--- src/rtl/dut_tb_param_pkg.sv ---
// CSI-2 TX frame scheduler shared types and constants.
// Default payload width, FS/FE data types, scheduler state enum.
package dut_tb_param_pkg;

  localparam int P_CIN_DATA_WIDTH = 32;

  localparam logic [5:0] DT_FS = 6'h00;
  localparam logic [5:0] DT_FE = 6'h01;

  typedef enum logic [2:0] {
    S_IDLE,
    S_HS_ENTER,
    S_FS,
    S_GAP,
    S_LHDR,
    S_LPLD,
    S_FE,
    S_HS_EXIT
  } csi_sched_state_t;

endpackage

--- src/rtl/csi_sched_cnt.sv ---
// Loadable 16-bit down-counter with zero flag.
// Ports: clk, rst_n, load/load_val, dec -> zero.
module csi_sched_cnt (
  input  logic        clk,
  input  logic        rst_n,
  input  logic        load,
  input  logic [15:0] load_val,
  input  logic        dec,
  output logic        zero
);

  logic [15:0] cnt;

  always_ff @(posedge clk or negedge rst_n) begin
    if (!rst_n) begin
      cnt <= '0;
    end else if (load) begin
      cnt <= load_val;
    end else if (dec) begin
      cnt <= cnt - 16'd1;
    end
  end

  assign zero = (cnt == '0);

endmodule

--- src/rtl/csi_frame_sched.sv ---
// CSI-2 TX frame scheduler: HS entry, FS, line packets, FE, HS exit.
// Ports: cfg_*, busy, fifo_*, hs_req/ack, hdr_*, pld_* (see list).
module csi_frame_sched #(
  parameter int          P_CIN_DATA_WIDTH = dut_tb_param_pkg::P_CIN_DATA_WIDTH,
  parameter int          P_LINE_GAP       = 4,
  parameter logic [15:0] P_FRAME_NUM_MAX  = 16'hFFFF
) (
  input  logic                        csi_clk,
  input  logic                        rst,
  input  logic                        cfg_start,
  input  logic [1:0]                  cfg_vc,
  input  logic [5:0]                  cfg_dt,
  input  logic [15:0]                 cfg_lines,
  input  logic [15:0]                 cfg_wc,
  output logic                        cfg_err,
  output logic                        busy,
  input  logic [P_CIN_DATA_WIDTH-1:0] fifo_data,
  input  logic                        fifo_valid,
  output logic                        fifo_rd,
  output logic                        hs_req,
  input  logic                        hs_ack,
  output logic                        hdr_valid,
  input  logic                        hdr_ready,
  output logic [7:0]                  hdr_di,
  output logic [15:0]                 hdr_wc,
  output logic                        pld_valid,
  input  logic                        pld_ready,
  output logic [P_CIN_DATA_WIDTH-1:0] pld_data,
  output logic                        pld_last
);

  import dut_tb_param_pkg::*;

  localparam int          BPW     = P_CIN_DATA_WIDTH / 8;
  localparam int          LG      = $clog2(BPW);
  localparam logic [15:0] WC_MASK = 16'(BPW - 1);
  localparam logic [15:0] GAP_LD  = 16'(P_LINE_GAP - 1);

  csi_sched_state_t state, state_nx;

  logic [1:0]  vc_q;
  logic [5:0]  dt_q;
  logic [15:0] wc_q;
  logic [15:0] wtgt_q;
  logic [15:0] frame_num;

  logic wc_ok, accept;
  logic gap_ld, gap_dec, gap_zero;
  logic line_dec, line_zero;
  logic word_ld, word_dec, word_zero;
  logic xfer;

  assign wc_ok  = (cfg_wc != '0) && ((cfg_wc & WC_MASK) == '0);
  assign accept = (state == S_IDLE) && cfg_start && wc_ok;
  assign busy   = (state != S_IDLE);

  always_ff @(posedge csi_clk or negedge rst) begin
    if (!rst) begin
      state     <= S_IDLE;
      vc_q      <= '0;
      dt_q      <= '0;
      wc_q      <= '0;
      wtgt_q    <= '0;
      frame_num <= 16'd1;
      cfg_err   <= 1'b0;
    end else begin
      state <= state_nx;
      if (state == S_IDLE && cfg_start) begin
        if (wc_ok) begin
          vc_q    <= cfg_vc;
          dt_q    <= cfg_dt;
          wc_q    <= cfg_wc;
          wtgt_q  <= cfg_wc >> LG;
          cfg_err <= 1'b0;
        end else begin
          cfg_err <= 1'b1;
        end
      end
      if (state == S_FE && hdr_ready) begin
        frame_num <= (frame_num == P_FRAME_NUM_MAX) ?
                     16'd1 : frame_num + 16'd1;
      end
    end
  end

  always_comb begin
    state_nx  = state;
    gap_ld    = 1'b0;
    gap_dec   = 1'b0;
    line_dec  = 1'b0;
    word_ld   = 1'b0;
    word_dec  = 1'b0;
    xfer      = 1'b0;
    hs_req    = 1'b0;
    hdr_valid = 1'b0;
    hdr_di    = '0;
    hdr_wc    = '0;
    pld_valid = 1'b0;
    pld_data  = '0;
    pld_last  = 1'b0;
    fifo_rd   = 1'b0;
    unique case (state)
      S_IDLE: begin
        if (accept) state_nx = S_HS_ENTER;
      end
      S_HS_ENTER: begin
        hs_req = 1'b1;
        if (hs_ack) state_nx = S_FS;
      end
      S_FS: begin
        hs_req    = 1'b1;
        hdr_valid = 1'b1;
        hdr_di    = {vc_q, DT_FS};
        hdr_wc    = frame_num;
        if (hdr_ready) begin
          gap_ld   = 1'b1;
          state_nx = S_GAP;
        end
      end
      S_GAP: begin
        hs_req = 1'b1;
        if (gap_zero) begin
          state_nx = line_zero ? S_FE : S_LHDR;
        end else begin
          gap_dec = 1'b1;
        end
      end
      S_LHDR: begin
        hs_req    = 1'b1;
        hdr_valid = 1'b1;
        hdr_di    = {vc_q, dt_q};
        hdr_wc    = wc_q;
        if (hdr_ready) begin
          word_ld  = 1'b1;
          state_nx = S_LPLD;
        end
      end
      S_LPLD: begin
        hs_req    = 1'b1;
        xfer      = fifo_valid && pld_ready;
        pld_valid = fifo_valid;
        pld_data  = fifo_valid ? fifo_data : '0;
        pld_last  = fifo_valid && word_zero;
        fifo_rd   = xfer;
        if (xfer) begin
          if (word_zero) begin
            line_dec = 1'b1;
            gap_ld   = 1'b1;
            state_nx = S_GAP;
          end else begin
            word_dec = 1'b1;
          end
        end
      end
      S_FE: begin
        hs_req    = 1'b1;
        hdr_valid = 1'b1;
        hdr_di    = {vc_q, DT_FE};
        hdr_wc    = frame_num;
        if (hdr_ready) state_nx = S_HS_EXIT;
      end
      S_HS_EXIT: begin
        if (!hs_ack) state_nx = S_IDLE;
      end
      default: state_nx = S_IDLE;
    endcase
  end

  // gap: held for P_LINE_GAP cycles, load is one less than the length
  csi_sched_cnt u_gap (
    .clk      (csi_clk),
    .rst_n    (rst),
    .load     (gap_ld),
    .load_val (GAP_LD),
    .dec      (gap_dec),
    .zero     (gap_zero)
  );

  // lines remaining in the frame
  csi_sched_cnt u_line (
    .clk      (csi_clk),
    .rst_n    (rst),
    .load     (accept),
    .load_val (cfg_lines),
    .dec      (line_dec),
    .zero     (line_zero)
  );

  // words remaining in the line; zero marks the last word
  csi_sched_cnt u_word (
    .clk      (csi_clk),
    .rst_n    (rst),
    .load     (word_ld),
    .load_val (wtgt_q - 16'd1),
    .dec      (word_dec),
    .zero     (word_zero)
  );

endmodule

--- config.mk ---
export PLATFORM = asap7
export DESIGN_NAME = csi_frame_sched
export DESIGN_NICKNAME = d
export VERILOG_FILES = /design/src/rtl/dut_tb_param_pkg.sv /design/src/rtl/csi_sched_cnt.sv /design/src/rtl/csi_frame_sched.sv
export SDC_FILE = /design/constraint.sdc
export NUM_CORES = 1
export LEC_CHECK = 0
export BUFFER_PORTS_ARGS = -buffer_cell BUFx2_ASAP7_75t_R
export CORE_MARGIN = 1
export CORE_UTILIZATION = 40
export CORNER = BC
export DETAILED_ROUTE_END_ITERATION = 6
export HOLD_SLACK_MARGIN = 10.0
export PLACE_DENSITY = 0.68
export SETUP_SLACK_MARGIN = 15.0
export SYNTH_ARGS = -nofsm -noshare
export SYNTH_HDL_FRONTEND = slang
export SYNTH_HIERARCHICAL = 1
export SYNTH_MINIMUM_KEEP_SIZE = 0
export SYNTH_SLANG_ARGS = --single-unit
--- constraint.sdc ---
# times in ps, capacitances in fF
create_clock -name csi_clk -period 441 [get_ports csi_clk]
set_clock_uncertainty 15 [all_clocks]
set_input_delay 88.2 -clock csi_clk [delete_from_list [all_inputs] [get_ports csi_clk]]
set_output_delay 88.2 -clock csi_clk [all_outputs]
set_load 2 [all_outputs]
==> results.py <==
metrics = {
    "global_routing": {
        "overflow": 0,
        "grt_pass1_wl_mm": 2.87,
        "first_global_vias": 5742,
        "grtUsageTotal_pct": 7.90,
        "grt_max_degree": 56,
    },
    "timing": {
        "setup_violations": 0,
        "tightest_slew_ps": 206,
        "slew-limit-headroom_pct": 35.8,
        "fin_crit_sh_pct": 83.2,
        "setup_ws_ps": 74.2,
        "final_max_slew_viol_count": 0,
        "grt_setup_unrepaired": "no",
        "setup-tns-final_ps": 0,
        "finalHoldViolCount": 0,
        "max_freq_mhz": 2730,
        "min_period_ps": 367,
    },
    "routing": {
        "drt_iter0_drc": 166,
        "drt-pass1-iter-count": 4,
        "via_count": 6172,
        "drc": 0,
        "viasPerCell": 6.85,
        "drt_wl_total_mm": 1.81,
        "drtAntennaViolNets": 0,
        "wl_per_cell_um": 2.01,
    },
    "placed_design": {
        "dp_hpwl_mm": 1.35,
        "globalplace.congestion": 0.581,
        "dpl_cell_area_um2": 100,
        "dp_cells": 885,
        "dp_worst_setup_slack_ps": 89.2,
        "port_buffers": 141,
    },
    "clocking": {
        "cts.clk_slew.worst_paths_ps": 22,
        "insertion_delay_ps": 51,
        "numCtsBuffers": 9,
        "cts_resized": 0,
        "cts-root-buf": "BUFx4",
        "cts.sinks": 92,
        "cts_tree": "done",
        "post-cts-setup-buffers": 0,
        "cts.htree.levels": 3,
        "cts_buffer_depth": 2,
        "cts_hold_buffers": 0,
    },
    "synth": {
        "yosysWarningCount": 35,
        "netlist.area_leader.share_pct": 41.2,
        "syn-instance-count": 564,
        "yosysSeqAreaShare_pct": 41.2,
        "ys_top_cells_by_area": "DFFASRHQNx1 41%, AND2x2 9.9%, XNOR2x2 8.1%, AO21x1 5.9%, NOR2x1 4.0%",
        "yosysMostFrequentCell": "AND2x2",
        "yosysUniqueCellTypes": 39,
        "avgSynthCellArea_um2": 0.150,
        "synthTopCellsByCount": "96 x AND2x2, 92 x DFFASRHQNx1, 57 x AO21x1",
        "ys_ff_latch": 92,
        "synthArstFlopShare_pct": 100,
        "synth_ff_type": "DFFASRHQNx1",
        "synth_largest_area_cell": "DFFASRHQNx1",
        "mappedNetlistArea_um2": 84.7,
    },
    "setup_path": {
        "cp_max_fo": 22,
        "end_kind": "output pin",
        "worstPathRequired_ps": 338,
        "crit_start": "state[1]",
        "criticalPathCategory": "reg -> out",
        "rr_startpoint": "state[2]",
        "worstSetupStartpointType": "flop",
        "crit_arrival_ps": 264,
    },
    "floorplan": {
        "ios": 142,
        "die_h_um": 16.6,
        "chipWidth_um": 16.6,
        "start_util_pct": 40.8,
        "rows": 53,
        "coreArea_um2": 208,
        "die-area_um2": 274,
    },
    "final_layout": {
        "finalNetCount": 869,
        "instances_no_fill": 901,
        "finalInstanceArea_um2": 102,
        "areaGrowthSynthToFinish_pct": 20.2,
        "diodes": 0,
        "drive_gt1_share_pct": 44.8,
    },
    "flow_run": {
        "maxCapViolCount": 0,
    },
    "min_path": {
        "min_from": "cfg_err",
        "hold_class": "reg -> reg",
    },
    "pwr": {
        "leakagePower_nw": 55.0,
        "p_per_area_nw_per_um2": 15900,
        "peakVddDrop_v": 0.00333,
    },
    "status": {
        "outcome": "completed",
    },
}
-- per-layer routing --
metal / wire length (um) / vias up / track usage [%]
M1: - / 2291 / -
M4: 133 / 117 / 2.14
M3: 862 / 341 / 15.0
M5: 93 / 0 / 2.85
M6: 0 / 0 / 0
M2: 719 / 3423 / 18.8
M7: 0 / - / 0
-- final timing paths --
kind                                       end  slack [ps]  depth (start not counted)
worst max-delay path                hdr_wc[12]          74                          5
worst min-delay path                   cfg_err          25                          1
worst max register to register    u_gap/cnt[9]          91                          9
worst min register to register         cfg_err          25                          1
max in group asynchronous             wc_q[10]         257                          2
min in group asynchronous       u_word/cnt[12]          50                          1
-- critical path: stages, from the launching register on --
cell and delay, ps:
DFFASRHQNx1 65, INVx1 36, OR3x1 28, BUFx3 30
OAI22x1 20, BUFx2 19
-- placed cells by master, fill, tap and decap left out, types with 4 or more instances in the layout --
cell and n:
BUFx4 9, AO21x2 9, AO21x1 57, TIEHIx1 94, TIELOx1 14, OAI22x1 16
AOI21x1 4, OR5x1 4, XOR2x2 9, NOR2x1 39, OAI21x1 7, AND2x2 96
AO221x1 6, AND4x1 17, BUFx3 7, AND5x1 11, OR3x1 13, XNOR2x1 12
BUFx2 141, DFFASRHQNx1 92, NAND2x1 5, AND4x2 15, AND3x1 25, OA22x2 4
INVx1 12, XNOR2x2 43, OR4x1 5
-- state kept, by name, summed over array words and instances (netlist names) --
name	flops
frame_num	16
u_gap/cnt	16
u_line/cnt	16
u_word/cnt	16
wc_q	16
dt_q	6
state	3
vc_q	2
cfg_err	1
-- power breakdown --
| part | switching [mW] | internal, mW |
|---|---|---|
| Clock | 0.119 | 0.0741 |
| Sequential | 0.218 | 0.529 |
| Combinational | 0.274 | 0.409 |
-- final cells by class --
| type | instances | area [um2] |
|---|---|---|
| fillers | 1150 | 106 |
| multi-input cells | 416 | 45.7 |
| flip-flops and latches | 92 | 34.9 |
| repair buffers | 149 | 11.0 |
| tie cells | 108 | 4.72 |
| well taps | 106 | 3.09 |
| clock buffers | 10 | 1.15 |
| inverters | 14 | 0.671 |
| clock inverters | 6 | 0.554 |
-- cell families after synthesis --
logic type	synth area share, %
AO/OA/AOI/OAI	14.4
buffers and inverters	4.65
other	0.258
flip-flops	41.2
XOR/XNOR	12.3
AND/OR/NAND/NOR	27.2
-- stage by stage --
step | power [mW] | hold slack [ps] | utilization (%)
global route | 1.68 | 26.4 | 49.0
finish | 1.62 | 25.2 | 49.0
global placement | 1.44 | 25.2 | 48.2
floorplan | 1.32 | 23.2 | -
detailed placement | 1.44 | 25.3 | 48.2
CTS | 1.63 | 25.4 | 49.0
No activity file was read; power rests on OpenSTA's default activity.
